==> config.mk <==
export PLATFORM = ihp-sg13g2
export DESIGN_NAME = apb_cmd_master
export DESIGN_NICKNAME = d
export VERILOG_FILES = /design/src/rtl/apb_pkg.sv /design/src/rtl/apb_timeout_cnt.sv /design/src/rtl/apb_cmd_master.sv
export SDC_FILE = /design/constraint.sdc
export NUM_CORES = 1
export LEC_CHECK = 0
export ABC_CLOCK_PERIOD_IN_PS = 2100
export BUFFER_PORTS_ARGS = -buffer_cell sg13g2_buf_2
export CORE_UTILIZATION = 53
export DETAILED_ROUTE_END_ITERATION = 10
export HOLD_SLACK_MARGIN = 0.02
export PLACE_DENSITY = 0.92
export SYNTH_ARGS = -nofsm -noshare
export SYNTH_HDL_FRONTEND = slang
export SYNTH_SLANG_ARGS = --single-unit
export TNS_END_PERCENT = 1
==> constraint.sdc <==
create_clock -name clk -period 2.1 [get_ports clk]
set_input_delay 0.525 -clock clk [delete_from_list [all_inputs] [get_ports clk]]
set_output_delay 0.525 -clock clk [all_outputs]
set_load 0.02 [all_outputs]
==> src/rtl/apb_pkg.sv <==
// Shared types and helpers for the APB command master.
package apb_pkg;

    // Transfer phases of one APB access plus the response hand-off.
    typedef enum logic [1:0] {
        ST_IDLE   = 2'd0,
        ST_SETUP  = 2'd1,
        ST_ACCESS = 2'd2,
        ST_RESP   = 2'd3
    } apb_state_e;

    localparam logic APB_READ  = 1'b0;
    localparam logic APB_WRITE = 1'b1;
    localparam logic APB_OKAY  = 1'b0;
    localparam logic APB_ERROR = 1'b1;

    // Number of byte-offset address bits that are zero on an aligned bus word.
    function automatic int addr_lsb(input int dw);
        return $clog2(dw / 8);
    endfunction

    // Counter width able to hold 0 .. timeout-1 (at least one bit).
    function automatic int cnt_width(input int timeout);
        return (timeout > 1) ? $clog2(timeout) : 1;
    endfunction

endpackage

==> src/rtl/apb_timeout_cnt.sv <==
// Counts ACCESS cycles spent waiting for PREADY and flags the last allowed one.
module apb_timeout_cnt
    import apb_pkg::*;
#(
    parameter int TIMEOUT = 16
) (
    input  logic clk,
    input  logic rst,
    input  logic clear,
    input  logic enable,
    output logic expired
);

    localparam int CW = cnt_width(TIMEOUT);

    logic [CW-1:0] cnt;

    // Wait-cycle counter: restarts before each ACCESS phase, advances on each stalled cycle.
    always_ff @(posedge clk) begin
        if (rst || clear) begin
            cnt <= '0;
        end else if (enable) begin
            cnt <= cnt + 1'b1;
        end
    end

    // Expiry is flagged during the TIMEOUT-th stalled cycle so the FSM leaves on that edge.
    // A TIMEOUT of zero never expires.
    always_comb begin
        expired = 1'b0;
        if (TIMEOUT != 0) begin
            expired = enable && (cnt == CW'(TIMEOUT - 1));
        end
    end

endmodule

==> src/rtl/apb_cmd_master.sv <==
// Turns a valid/ready command stream into single APB transfers and returns
// one response per command, with an optional PREADY timeout.
module apb_cmd_master
    import apb_pkg::*;
#(
    parameter int DW      = 32,
    parameter int AW      = 32,
    parameter int TIMEOUT = 16
) (
    input  logic            clk,
    input  logic            rst,
    // command channel
    input  logic            cmd_valid,
    output logic            cmd_ready,
    input  logic            cmd_write,
    input  logic [AW-1:0]   cmd_addr,
    input  logic [DW-1:0]   cmd_wdata,
    input  logic [DW/8-1:0] cmd_strb,
    // response channel
    output logic            rsp_valid,
    input  logic            rsp_ready,
    output logic [DW-1:0]   rsp_rdata,
    output logic            rsp_err,
    output logic            rsp_timeout,
    // APB master
    output logic            PSEL,
    output logic            PENABLE,
    output logic [AW-1:0]   PADDR,
    output logic            PWRITE,
    output logic [DW-1:0]   PWDATA,
    output logic [DW/8-1:0] PSTRB,
    input  logic [DW-1:0]   PRDATA,
    input  logic            PREADY,
    input  logic            PSLVERR
);

    // Clears the byte-offset bits so PADDR is always bus-word aligned.
    localparam logic [AW-1:0] ADDR_MASK = ~AW'((1 << addr_lsb(DW)) - 1);

    apb_state_e state;
    logic       tmo_clear;
    logic       tmo_enable;
    logic       tmo_expired;

    // NOTE: cmd_ready is gated by rst directly so no command can be taken
    // during the reset cycle itself, even though state is still registered.
    assign cmd_ready = (state == ST_IDLE) && !rst;

    // The wait counter restarts in SETUP and counts only stalled ACCESS cycles.
    assign tmo_clear  = (state == ST_SETUP);
    assign tmo_enable = (state == ST_ACCESS) && !PREADY;

    apb_timeout_cnt #(
        .TIMEOUT (TIMEOUT)
    ) u_timeout_cnt (
        .clk     (clk),
        .rst     (rst),
        .clear   (tmo_clear),
        .enable  (tmo_enable),
        .expired (tmo_expired)
    );

    // Transfer FSM with all APB and response outputs registered alongside the state.
    always_ff @(posedge clk) begin
        if (rst) begin
            // NOTE: the address/data registers are cleared too, because they are
            // visible on the bus and must read as zero straight out of reset.
            state       <= ST_IDLE;
            PSEL        <= 1'b0;
            PENABLE     <= 1'b0;
            PADDR       <= '0;
            PWRITE      <= 1'b0;
            PWDATA      <= '0;
            PSTRB       <= '0;
            rsp_valid   <= 1'b0;
            rsp_rdata   <= '0;
            rsp_err     <= 1'b0;
            rsp_timeout <= 1'b0;
        end else begin
            // NOTE: non-blocking assignments throughout, so every branch sees the
            // pre-edge values of state and the bus registers.
            case (state)
                ST_IDLE: begin
                    if (cmd_valid) begin
                        state  <= ST_SETUP;
                        PSEL   <= 1'b1;
                        PADDR  <= cmd_addr & ADDR_MASK;
                        PWRITE <= cmd_write;
                        PWDATA <= cmd_wdata;
                        PSTRB  <= (cmd_write == APB_WRITE) ? cmd_strb : '0;
                    end
                end

                ST_SETUP: begin
                    state   <= ST_ACCESS;
                    PENABLE <= 1'b1;
                end

                ST_ACCESS: begin
                    // A slave that answers on the final allowed cycle still wins over the timeout.
                    if (PREADY) begin
                        state       <= ST_RESP;
                        PSEL        <= 1'b0;
                        PENABLE     <= 1'b0;
                        rsp_valid   <= 1'b1;
                        rsp_rdata   <= (PWRITE == APB_WRITE) ? '0 : PRDATA;
                        rsp_err     <= PSLVERR;
                        rsp_timeout <= 1'b0;
                    end else if (tmo_expired) begin
                        state       <= ST_RESP;
                        PSEL        <= 1'b0;
                        PENABLE     <= 1'b0;
                        rsp_valid   <= 1'b1;
                        rsp_rdata   <= '0;
                        rsp_err     <= APB_ERROR;
                        rsp_timeout <= 1'b1;
                    end
                end

                ST_RESP: begin
                    if (rsp_ready) begin
                        state     <= ST_IDLE;
                        rsp_valid <= 1'b0;
                    end
                end

                default: begin
                    state <= ST_IDLE;
                end
            endcase
        end
    end

endmodule

Word-level counts from Yosys, hierarchy flattened
Index checks and enable logic that the tools add are counted.
{"block": "totals", "reg_bits": 110, "rom_bits": 0, "output_inout_bits": 107, "inputBits": 107, "elab_cells": 57, "n_memories": 0, "latchBits": 0, "ramBits": 0}
{"block": "classes", "order_cmp": 0, "div_mod_pow": 0, "n_mux": 20, "n_addsub": 1, "reduce_logical": 17, "shift": 0, "n_bitwise": 0, "n_eq_ne": 7, "n_mul": 0}
{"operator": "32-bit two-way mux", "count": 3}
{"operator": "3-bit AND reduction", "count": 3}
{"operator": "1-bit two-way mux", "count": 8}
{"operator": "2-bit two-way mux", "count": 4}
{"operator": "2-bit case mux with 4 select lines", "count": 1}
{"operator": "2-bit nonzero test", "count": 4}
{"operator": "1-bit case mux with 2 select lines", "count": 3}
{"operator": "2-bit AND reduction", "count": 3}
{"operator": "4-bit by 1-bit adder with 4-bit output (second input constant)", "count": 1}
{"operator": "2-bit == test (second input constant)", "count": 2}
{"operator": "4-bit == test (second input constant)", "count": 1}
{"operator": "4-bit two-way mux", "count": 1}
{"operator": "2-bit inequality test (second input constant)", "count": 2}
{"operator": "1-bit logical AND", "count": 3}
{"operator": "3-bit inequality test (second input constant)", "count": 1}
{"operator": "2-bit by 1-bit == test with 1-bit output (second input constant)", "count": 1}
{"operator": "1-bit logical NOT", "count": 2}
{"operator": "2-bit logical NOT", "count": 1}
{"operator": "1-bit logical OR", "count": 1}

Logic depth before layout (Yosys ltp)
Gate-level depths: netlist of the first run.
{"block": "depth", "depth_word": 6, "ltp_mapped": 7, "mapped_depth_nobuf": 4}

Hierarchy
Synthesis of the first run repeated with hierarchy kept, for this count alone.
{"block": "unflattened", "cells_unflattened": 544, "area_unflattened_um2": 9879.4}
{"module": "apb_cmd_master", "cells_each": 527, "seq_area_each_um2": 5192.8, "area_per_inst_um2": 9541.9, "n_inst": 1}
{"module": "apb_timeout_cnt", "cells_each": 17, "seq_area_each_um2": 196.0, "area_per_inst_um2": 337.5, "n_inst": 1}

Least setup slack after synthesis of the first run
Ideal clock, no wire load.
{"block": "synth_path", "kind": "in2out", "startpoint": "in rst", "endpoint": "out cmd_ready", "path_slack_ps": 580, "cell_stages": 3, "t_arrival_ps": 995, "cell_sequence": "buf_1 -> buf_1 -> nor3_1"}
{"block": "synth_via", "elab_chain_len": 2}
{"element": "start: declaration", "line": "apb_cmd_master.sv:11", "source": "input logic rst,"}
{"element": "1-bit logical NOT", "line": "apb_cmd_master.sv:47", "source": "assign cmd_ready = (state == ST_IDLE) && !rst;"}
{"element": "1-bit logical AND", "line": "apb_cmd_master.sv:47"}
{"element": "end: declaration", "line": "apb_cmd_master.sv:14", "source": "output logic cmd_ready,"}
Every way passes these cells.

Worst setup path in the final report of the first run
Ends and elaborated chain as after synthesis.

==> impl_metrics.py, run 1 <==
metrics = {
    "run_status": {
        "status": "finished with violations",
        "violations": "max-fanout violations",
    },
    "finish": {
        "fin_util_pct": 73.37,
        "drive_above_1_share_pct": 26.70,
        "fin_nets": 961,
        "antenna_cells": 0,
        "syn2layout_area_growth_pct": 33.24,
    },
    "detailed_routing": {
        "drt_iter0_drc": 253,
        "dr.pass1.iters": 5,
        "ant_nets": 0,
        "vias_per_cell": 5.228,
        "post-route-drc-count": 0,
        "num_vias": 4465,
        "wl_per_cell_um": 24.20,
        "routed_wl_um": 20670,
    },
    "clock_tree": {
        "cts_tree": "done",
        "numCtsBuffers": 17,
        "path_clk_slew_ps": 40,
        "hold_buffers": 0,
        "clkLatencyLatePin_ps": 330,
        "htreeDepth": 4,
        "cts.sink_count": 110,
        "post_cts_resize_count": 0,
        "cts_buffer_depth": 2,
        "cts_root_buf": "buf_4",
        "post-cts-setup-buffers": 0,
    },
    "synthesis": {
        "avgSynthCellArea_sq_um": 17.33,
        "synthesis.instances": 508,
        "ys_types": 28,
        "ys_seq_area_share_pct": 61.21,
        "syn_area_sq_um": 8803,
        "yosys_warnings": 1,
        "synthFlopType": "dfrbpq_1",
        "synth_seq_cells": 110,
    },
    "global_routing": {
        "grt_max_degree": 17,
        "grt_pass1_vias": 4462,
        "overflow": 0,
        "grt_pass1_wl_um": 31060,
        "track_usage_pct": 10.31,
        "antenna_found_initial": 0,
    },
    "setup_path": {
        "critPathSlowestCell": "buf_1",
        "worstPathArrival_ps": 1030,
        "criticalPathCategory": "in -> out",
        "r2r_slack_ps": 600,
        "endpoint_kind": "output pin",
        "critPathRequiredTime_ps": 1570,
        "max_stage_delay_ps": 140,
        "crit_top_cell": "buf_2",
        "critPathLaunchType": "input pin",
        "crit_path_max_fanout": 6,
        "path_cells": "buf_2 -> buf_1 -> nor3_1 -> buf_2",
    },
    "sta": {
        "slew_viol_final": 0,
        "min_period_ps": 1556,
        "setup_viol": 0,
        "drv_fanout": 1,
        "finClkSkew_ps": 4.797,
        "fmax_mhz": 642.7,
        "worstMarginPinSlew_ps": 194.8,
        "tns_ps": 0,
        "relSlewSlack_pct": 92.23,
        "fin_crit_sh_pct": 74.10,
        "hold_violations": 0,
        "rsz0062_at_grt": "no",
    },
    "place": {
        "place_hpwl_um": 17340,
        "port_buffers": 209,
        "gp_congestion": 0.5691,
    },
    "floorplan": {
        "io_pins": 214,
        "die_area_sq_um": 26860,
        "initial_core_util_pct": 55.07,
        "rows": 33,
        "coreArea_sq_um": 15990,
        "die_h_um": 163.9,
        "tap-cell-count": 0,
        "chipWidth_um": 163.9,
    },
    "power": {
        "combPwrFrac_pct": 10.2,
        "switchingPower_uw": 804.1,
        "pwr-share-clk_pct": 23.2,
        "switching_share_pct": 17.73,
        "p_leak_uw": 0.3359,
        "seqPwrFrac_pct": 66.6,
        "p_per_area_nw_per_um2": 386.6,
        "intPower_uw": 3731,
        "peakVddDrop_v": 0.006544,
    },
    "flow_run": {
        "cap_violations": 0,
    },
    "worst_hold_path": {
        "min_path_type": "reg -> reg",
    },
}
[layout by cell type, fill, tap and decap left out, drive strengths merged, types with 2 or more instances in the layout]
cell	count
a21oi	75
a221oi	2
and2	5
buf	274
dfrbpq	110
inv	38
nand2	133
nand3	41
nand4	3
nor2	10
nor2b	2
nor3	6
o21ai	34
or2	2
or3	2
tiehi	110
tielo	2
[path summary, 6_finish.rpt]
kind,cells after the start,startpoint,endpoint
setup / recovery,4,rst,cmd_ready
hold / removal,2,rsp_rdata[0],rsp_rdata[0]
setup reg to reg,7,state[1],rsp_rdata[14]
hold reg to reg,2,rsp_rdata[0],rsp_rdata[0]
[metrics by stage]
stage          instances  area (sq um)  power, uW  hold slack (ps)  setup WS [ps]
2_1_floorplan        618          9602       3306            316.4          580.3
3_3_place_gp         835         11330       3485            275.0          545.6
3_5_place_dp         835         11330       3509            280.1          487.7
4_1_cts              854         11730       4556            290.7          540.0
5_1_grt              854         11730       4677            305.7          485.7
6_report             854         11730       4535            290.5          544.0
[critical path, delay by kind of cell]
kind	cells	cell delay, ps
and+or+nand+nor	1	130
buffers and inverters	3	380
[cells by family (layout without fill, tap and decap cells)]
kind of cell | Yosys count | count (layout) | share of synthesized area, %
buf+inv | 76 | 312 | 8.120
flops | 110 | 110 | 61.21
other cells | 2 | 112 | 0.1649
simple gates | 207 | 207 | 18.67
compound gates | 113 | 113 | 11.83
[state kept, by name, indices dropped and copies added, names as in the netlist]
name and count:
PENABLE 1, rsp_valid 1, rsp_err 1, state 2, PADDR 30, rsp_rdata 32, PSTRB 4, PSEL 1
PWRITE 1, PWDATA 32, rsp_timeout 1, u_timeout_cnt.cnt 4
[layout make-up]
cell class | count | area (sq um)
tie | 112 | 812.9
clock buffer | 17 | 391.9
fill | 721 | 4257
clock inverter | 2 | 10.89
sequential | 110 | 5389
inverter | 36 | 196.0
multi-input combinational | 320 | 2685
timing repair buffer | 257 | 2244
[Yosys cell counts (all sizes together), types with 2 or more instances]
| cell type | count | area, sq um |
|---|---|---|
| nand2 | 133 | 965.3 |
| nor2 | 10 | 76.20 |
| nor3 | 6 | 54.43 |
| buf | 40 | 518.9 |
| nand3 | 41 | 372.0 |
| or2 | 2 | 19.96 |
| and2 | 5 | 45.36 |
| nand4 | 3 | 32.66 |
| o21ai | 34 | 308.4 |
| dfrbpq | 110 | 5389 |
| or3 | 2 | 25.40 |
| nor2b | 2 | 18.14 |
| a221oi | 2 | 29.03 |
| inv | 36 | 196.0 |
| a21oi | 75 | 680.4 |
[routing by layer]
layer	share of wire, %	GRT usage (%)	up-vias	wire [um]
Metal2	56	28.31	2026	11670
Metal1	-	-	2322	-
Metal3	40	14.46	117	8314
Metal5	0	0	-	0
Metal4	3.3	0	0	688
[power groups by stage]
stage	Combinational (uW)	Clock (uW)	Sequential (uW)
2_1_floorplan	200	0	3110
3_3_place_gp	439	0	3050
3_5_place_dp	456	0	3050
4_1_cts	458	1080	3020
5_1_grt	509	1140	3030
6_report	462	1050	3020
(Power assumes the default switching activity.)
==> inputs of run 2 (changes only) <==
--- a/config.mk
+++ b/config.mk
@@ -5,12 +5,12 @@
 export SDC_FILE = /design/constraint.sdc
 export NUM_CORES = 1
 export LEC_CHECK = 0
-export ABC_CLOCK_PERIOD_IN_PS = 2100
+export ABC_CLOCK_PERIOD_IN_PS = 1600
 export BUFFER_PORTS_ARGS = -buffer_cell sg13g2_buf_2
-export CORE_UTILIZATION = 53
+export CORE_UTILIZATION = 49
 export DETAILED_ROUTE_END_ITERATION = 10
 export HOLD_SLACK_MARGIN = 0.02
-export PLACE_DENSITY = 0.92
+export PLACE_DENSITY = 0.86
 export SYNTH_ARGS = -nofsm -noshare
 export SYNTH_HDL_FRONTEND = slang
 export SYNTH_SLANG_ARGS = --single-unit
==> constraint.sdc (replaced) <==
create_clock -name clk -period 1.6 [get_ports clk]
set_input_delay 0.4 -clock clk [delete_from_list [all_inputs] [get_ports clk]]
set_output_delay 0.4 -clock clk [all_outputs]
set_load 0.02 [all_outputs]
==> run 2 against run 1 <==
  * Routed wire length shrank 5.1%
  * Critical path depth shrank 1
  * Die area grew 6.4%
  * Largest power group unchanged
  * Sequential power grew 31%
  * Largest cell class unchanged
  * Critical endpoint unchanged
  * Via count shrank 5.9%
  * Cell area grew 0.88%
  * Total power grew 32%
  * Critical path type is now reg -> out
  * Global-route usage shrank 1.1 points
  * The flow still finishes with violations (max-fanout violations)
  * Setup slack lost 270 ps
==> impl_metrics.py, run 2 (synthesized netlist as in run 1, its figures left out) <==
metrics = {
    "clock_tree": {
        "cts_root_buf": "buf_4",
        "post_cts_resize_count": 0,
        "numCtsBuffers": 17,
        "clkLatencyLatePin_ps": 340,
        "cts_buffer_depth": 2,
        "cts.sink_count": 110,
        "hold_buffers": 0,
        "htreeDepth": 4,
        "path_clk_slew_ps": 40,
        "cts_tree": "done",
        "post-cts-setup-buffers": 0,
    },
    "place": {
        "dp_cells": 842,
        "port_buffers": 209,
        "pre_cts_slack_ps": 261.4,
        "place_hpwl_um": 16390,
        "place_area_sq_um": 11430,
        "gp_congestion": 0.5790,
    },
    "sta": {
        "slew_viol_final": 0,
        "fin_crit_sh_pct": 83.02,
        "hold_violations": 0,
        "fmax_mhz": 752.8,
        "rsz0062_at_grt": "no",
        "worstMarginPinSlew_ps": 186.3,
        "tns_ps": 0,
        "min_period_ps": 1328,
        "drv_fanout": 1,
        "finClkSkew_ps": 7.045,
        "relSlewSlack_pct": 92.57,
        "layout_setup_ws_ps": 271.7,
        "setup_viol": 0,
    },
    "finish": {
        "layout_commonest_cell": "buf_2",
        "fin_nets": 968,
        "stdcell_area_sq_um": 11830,
        "layout_common_cells": "buf_2 (216), nand2_1 (133), dfrbpq_1 (110), tiehi (110), a21oi_1 (75)",
        "syn2layout_area_growth_pct": 34.42,
        "drive_above_1_share_pct": 27.64,
        "reg_top3": "PWDATA x32, rsp_rdata x32, PADDR x30",
        "final_cells": 861,
        "antenna_cells": 0,
    },
    "global_routing": {
        "grt_pass1_wl_um": 29400,
        "track_usage_pct": 9.176,
        "overflow": 0,
        "antenna_found_initial": 0,
        "grt_max_degree": 17,
        "grt_pass1_vias": 4304,
    },
    "power": {
        "p_total_uw": 5966,
        "intPower_uw": 4910,
        "combPwrFrac_pct": 10.2,
        "pwr-share-clk_pct": 23.3,
        "switching_share_pct": 17.70,
        "p_per_area_nw_per_um2": 504.2,
        "p_leak_uw": 0.4264,
        "peakVddDrop_v": 0.009168,
        "seqPwrFrac_pct": 66.4,
        "switchingPower_uw": 1056,
    },
    "floorplan": {
        "io_pins": 214,
        "chipWidth_um": 169.0,
        "die_h_um": 169.0,
        "initial_core_util_pct": 49.87,
        "die_area_sq_um": 28570,
        "rows": 35,
        "coreArea_sq_um": 17650,
        "tap-cell-count": 0,
    },
    "detailed_routing": {
        "dr.pass1.iters": 4,
        "vias_per_cell": 4.878,
        "post-route-drc-count": 0,
        "num_vias": 4200,
        "wl_per_cell_um": 22.78,
        "ant_nets": 0,
        "drt_iter0_drc": 201,
        "routed_wl_um": 19610,
    },
    "setup_path": {
        "critPathRequiredTime_ps": 1200,
        "crit_path_max_fanout": 7,
        "worstPathArrival_ps": 930,
        "criticalPathCategory": "reg -> out",
        "endpoint_kind": "output pin",
        "critPathLaunchType": "flop",
    },
    "run_status": {
        "status": "finished with violations",
        "violations": "max-fanout violations",
    },
    "flow_run": {
        "cap_violations": 0,
    },
    "worst_hold_path": {
        "min_path_type": "in -> reg",
    },
}
## run 2: cell count changes in the layout (fill, tap and decap cells not counted)
cell,before,now
buf_1,48,45
buf_2,209,216
buf_4,1,2
buf_8,16,18
## run 2: area by class of cell
class | instances | area [sq um]
Timing Repair Buffer | 264 | 2348
Clock buffer | 17 | 391.9
Multi-Input combinational cell | 320 | 2685
Clock inverter | 2 | 10.89
Sequential cell | 110 | 5389
Tie cell | 112 | 812.9
Fill cell | 900 | 5821
Inverter | 36 | 196.0
## run 2: critical path, stage by stage, from the launching register on
cell	delay, ps
dfrbpq_1	230
buf_1	110
nor3_1	110
buf_2	140
## run 2: metrics by stage
step           util [%]  hold WS (ps)
2_1_floorplan         -         316.4
3_3_place_gp      64.75         275.4
3_5_place_dp      64.75         281.5
4_1_cts           67.03         210.3
5_1_grt           67.03         195.3
6_report          67.03         233.4
## run 2: power by group through the flow
stage	Sequential (uW)	Clock, uW	Combinational, uW
2_1_floorplan	4080	0	263
3_3_place_gp	4000	0	596
3_5_place_dp	4010	0	610
4_1_cts	3960	1440	611
5_1_grt	3970	1530	677
6_report	3960	1390	611
## run 2: worst paths after layout
path	start	end	slack (ps)	cells past startpoint
min	cmd_wdata[11]	PWDATA[11]	230	3
max reg2reg	u_timeout_cnt.cnt[1]	rsp_rdata[13]	360	6
max	state[0]	cmd_ready	270	3
min reg2reg	rsp_rdata[26]	rsp_rdata[26]	290	2
## run 2: metal layers
layer	up-vias	track usage, %	routed length, um	part of all wire [%]
Metal3	65	13.75	8289	42
Metal5	-	0	0	0
Metal2	1805	24.15	10850	55
Metal4	0	0	472	2.4
Metal1	2330	-	-	-
==> inputs of run 3 (changes only) <==
--- a/config.mk
+++ b/config.mk
@@ -5,12 +5,13 @@
 export SDC_FILE = /design/constraint.sdc
 export NUM_CORES = 1
 export LEC_CHECK = 0
-export ABC_CLOCK_PERIOD_IN_PS = 1600
+export ABC_AREA = 1
+export ABC_CLOCK_PERIOD_IN_PS = 1200
 export BUFFER_PORTS_ARGS = -buffer_cell sg13g2_buf_2
-export CORE_UTILIZATION = 49
+export CORE_UTILIZATION = 46
 export DETAILED_ROUTE_END_ITERATION = 10
 export HOLD_SLACK_MARGIN = 0.02
-export PLACE_DENSITY = 0.86
+export PLACE_DENSITY = 0.83
 export SYNTH_ARGS = -nofsm -noshare
 export SYNTH_HDL_FRONTEND = slang
 export SYNTH_SLANG_ARGS = --single-unit
==> constraint.sdc (replaced) <==
create_clock -name clk -period 1.2 [get_ports clk]
set_input_delay 0.3 -clock clk [delete_from_list [all_inputs] [get_ports clk]]
set_output_delay 0.3 -clock clk [all_outputs]
set_load 0.02 [all_outputs]
==> run 3 against run 2 <==
  * Die area grew 13%
  * The run still ends with max-fanout violations unresolved
  * Core utilization shrank 1.7 points
  * Cell area grew 11%
  * Worst hold slack lost 32 ps
  * Sequential share of layout area shrank 4.6 points
  * Critical path depth grew 6
  * Synthesized area grew 9.1%
  * Largest cell class unchanged
  * Register-to-register slack lost 260 ps
==> impl_metrics.py, run 3 <==
metrics = {
    "run_status": {
        "status": "finished with violations",
        "violations": "max-fanout violations",
    },
    "sta": {
        "finClkSkew_ps": 2.940,
        "fmax_mhz": 908.2,
        "min_period_ps": 1101,
        "drv_fanout": 1,
        "tns_ps": 0,
        "relSlewSlack_pct": 92.79,
        "worstMarginPinSlew_ps": 180.9,
        "slew_viol_final": 0,
        "fin_crit_sh_pct": 91.76,
        "hold_violations": 0,
        "setup_viol": 0,
    },
    "clock_tree": {
        "hold_buffers": 0,
        "cts.sink_count": 110,
        "numCtsBuffers": 17,
        "post_cts_resize_count": 0,
        "cts_root_buf": "buf_8",
        "post-cts-setup-buffers": 0,
        "cts_tree": "done",
        "htreeDepth": 4,
        "path_clk_slew_ps": 30,
        "clkLatencyLatePin_ps": 290,
        "cts_buffer_depth": 2,
    },
    "synthesis": {
        "synthFlopType": "dfrbpq_1",
        "syn_area_sq_um": 9607,
        "synth_seq_cells": 110,
        "synth_area_leader_cell": "dfrbpq_1",
        "synth_top_cells_by_count": "dfrbpq_1 (110), inv_1 (84), a21oi_1 (68), nand2_1 (68), o21ai_1 (64)",
        "yosysMostFrequentCell": "dfrbpq_1",
        "synthesis.instances": 586,
        "yosys-top-cells-area": "dfrbpq_1 (56%), a21oi_1 (6.4%), o21ai_1 (6.0%)",
        "ys_types": 26,
        "avgSynthCellArea_sq_um": 16.39,
        "yosys_warnings": 1,
        "synth_top_area_share_pct": 56.09,
        "ys_seq_area_share_pct": 56.09,
    },
    "place": {
        "place_hpwl_um": 17450,
        "gp_congestion": 0.5926,
        "port_buffers": 209,
    },
    "detailed_routing": {
        "dr_wl_metal3_um": 9828,
        "vias_per_cell": 4.758,
        "drt_iter0_drc": 203,
        "wl_per_cell_um": 22.07,
        "metal2_length_um": 10860,
        "num_vias": 4515,
        "routed_wl_um": 20950,
        "post-route-drc-count": 0,
        "ant_nets": 0,
        "wl_metal4_um": 264,
        "dr.pass1.iters": 6,
    },
    "floorplan": {
        "tap-cell-count": 0,
        "io_pins": 214,
        "die_area_sq_um": 32230,
        "rows": 37,
        "coreArea_sq_um": 20140,
        "chipWidth_um": 179.5,
        "initial_core_util_pct": 47.70,
        "die_h_um": 179.5,
    },
    "global_routing": {
        "grt_max_degree": 17,
        "track_usage_pct": 8.605,
        "grt_pass1_wl_um": 31230,
        "antenna_found_initial": 0,
        "grt_pass1_vias": 4678,
        "overflow": 0,
    },
    "finish": {
        "drive_above_1_share_pct": 32.67,
        "fin_util_pct": 65.31,
        "fin_nets": 1056,
        "syn2layout_area_growth_pct": 36.90,
        "antenna_cells": 0,
        "reg_top3": "PWDATA x32, rsp_rdata x32, PADDR x30",
        "layout_common_cells": "buf_2 (226), dfrbpq_1 (110), tiehi (110)",
        "layout_commonest_cell": "buf_2",
    },
    "setup_path": {
        "worstPathArrival_ps": 1280,
        "criticalPathCategory": "reg -> reg",
        "path_buf_inv": 4,
        "max_stage_delay_ps": 240,
        "path_cells": "inv_2 -> nand2_2 -> inv_2 -> nand2_2 -> buf_1 -> buf_1 -> nand3_1 -> nand2_1 -> nor2b_1",
        "path_delay_family": "buffers and inverters",
        "critPathRequiredTime_ps": 1380,
        "endpoint_kind": "flop",
        "crit_path_max_fanout": 7,
        "critPathLaunchType": "flop",
        "critPathSlowestCell": "dfrbpq_1",
    },
    "power": {
        "intPower_uw": 8061,
        "switchingPower_uw": 1978,
        "switching_share_pct": 19.70,
        "peakVddDrop_v": 0.02707,
        "p_leak_uw": 0.5311,
        "combPwrFrac_pct": 14.4,
        "p_per_area_nw_per_um2": 763.3,
        "seqPwrFrac_pct": 55.5,
        "pwr-share-clk_pct": 30.1,
    },
    "worst_hold_path": {
        "min_path_type": "in -> reg",
    },
    "flow_run": {
        "cap_violations": 0,
    },
}
-- run 3: cell count changes after synthesis, sizes merged, moves of 3 or more --
cell and delta:
a21oi -6, a22oi +3, and2 -5, buf +4
inv +51, nand2 -25, nand3 -19, nand3b +12
nand4 -3, nor2 +9, nor2b +34, o21ai +30
-- run 3: per-layer routing --
layer | global-route usage (%) | vias up | part of all wire (%)
Metal5 | 0 | - | 0
Metal4 | 0 | 0 | 1.3
Metal2 | 20.53 | 1929 | 52
Metal3 | 14.47 | 41 | 47
Metal1 | - | 2545 | -
-- run 3: power groups by stage --
stage / clock network (uW) / logic (uW) / registers [uW]
final: 3020 / 1440 / 5570
after global routing: 3210 / 1580 / 5610
after CTS: 3100 / 1440 / 5580
after detailed placement: 0 / 1440 / 5620
after global placement: 0 / 1420 / 5600
after floorplan: 0 / 685 / 5790
-- run 3: worst paths after layout --
check             slack [ps]  cells past startpoint        start             to
hold / removal           200                      3  cmd_strb[2]       PSTRB[2]
setup reg to reg         100                      9     state[0]  rsp_rdata[10]
hold reg to reg          290                      2   PWDATA[26]     PWDATA[26]
setup / recovery         100                      9     state[0]  rsp_rdata[10]
-- run 3: area by class of cell --
cell class | instances | area [sq um]
Tie cell | 112 | 812.9
Fill cell | 1004 | 6987
Timing Repair Buffer | 278 | 2566
Sequential cell | 110 | 5389
Inverter | 87 | 479.0
Clock inverter | 2 | 10.89
Multi-Input combinational cell | 343 | 3146
Clock buffer | 17 | 749.3
-- run 3: stage by stage --
stage | std cells | instance area (sq um) | setup WS, ps | total power (uW) | hold WS [ps]
floorplan | 696 | 10410 | 230.6 | 6479 | 261.6
detailed placement | 930 | 12380 | 48.30 | 7061 | 278.3
CTS | 949 | 13140 | 64.25 | 10120 | 182.2
global route | 949 | 13150 | -0.1243 | 10400 | 183.1
global placement | 930 | 12380 | 90.60 | 7019 | 272.6
finish | 949 | 13150 | 98.88 | 10040 | 201.3
-- run 3: tightest hold or removal path: stages --
cell and delay [ps]:
buf_2 60, a22oi_1 70, nor2_1 40
-- run 3: cells by family after synthesis --
group / count (synthesis) / synth area share, %
other cells: 2 / 0.1511
compound gates: 137 / 13.07
xor+xnor: 1 / 0.1511
flops: 110 / 56.09
buf+inv: 131 / 11.01
simple gates: 205 / 19.53
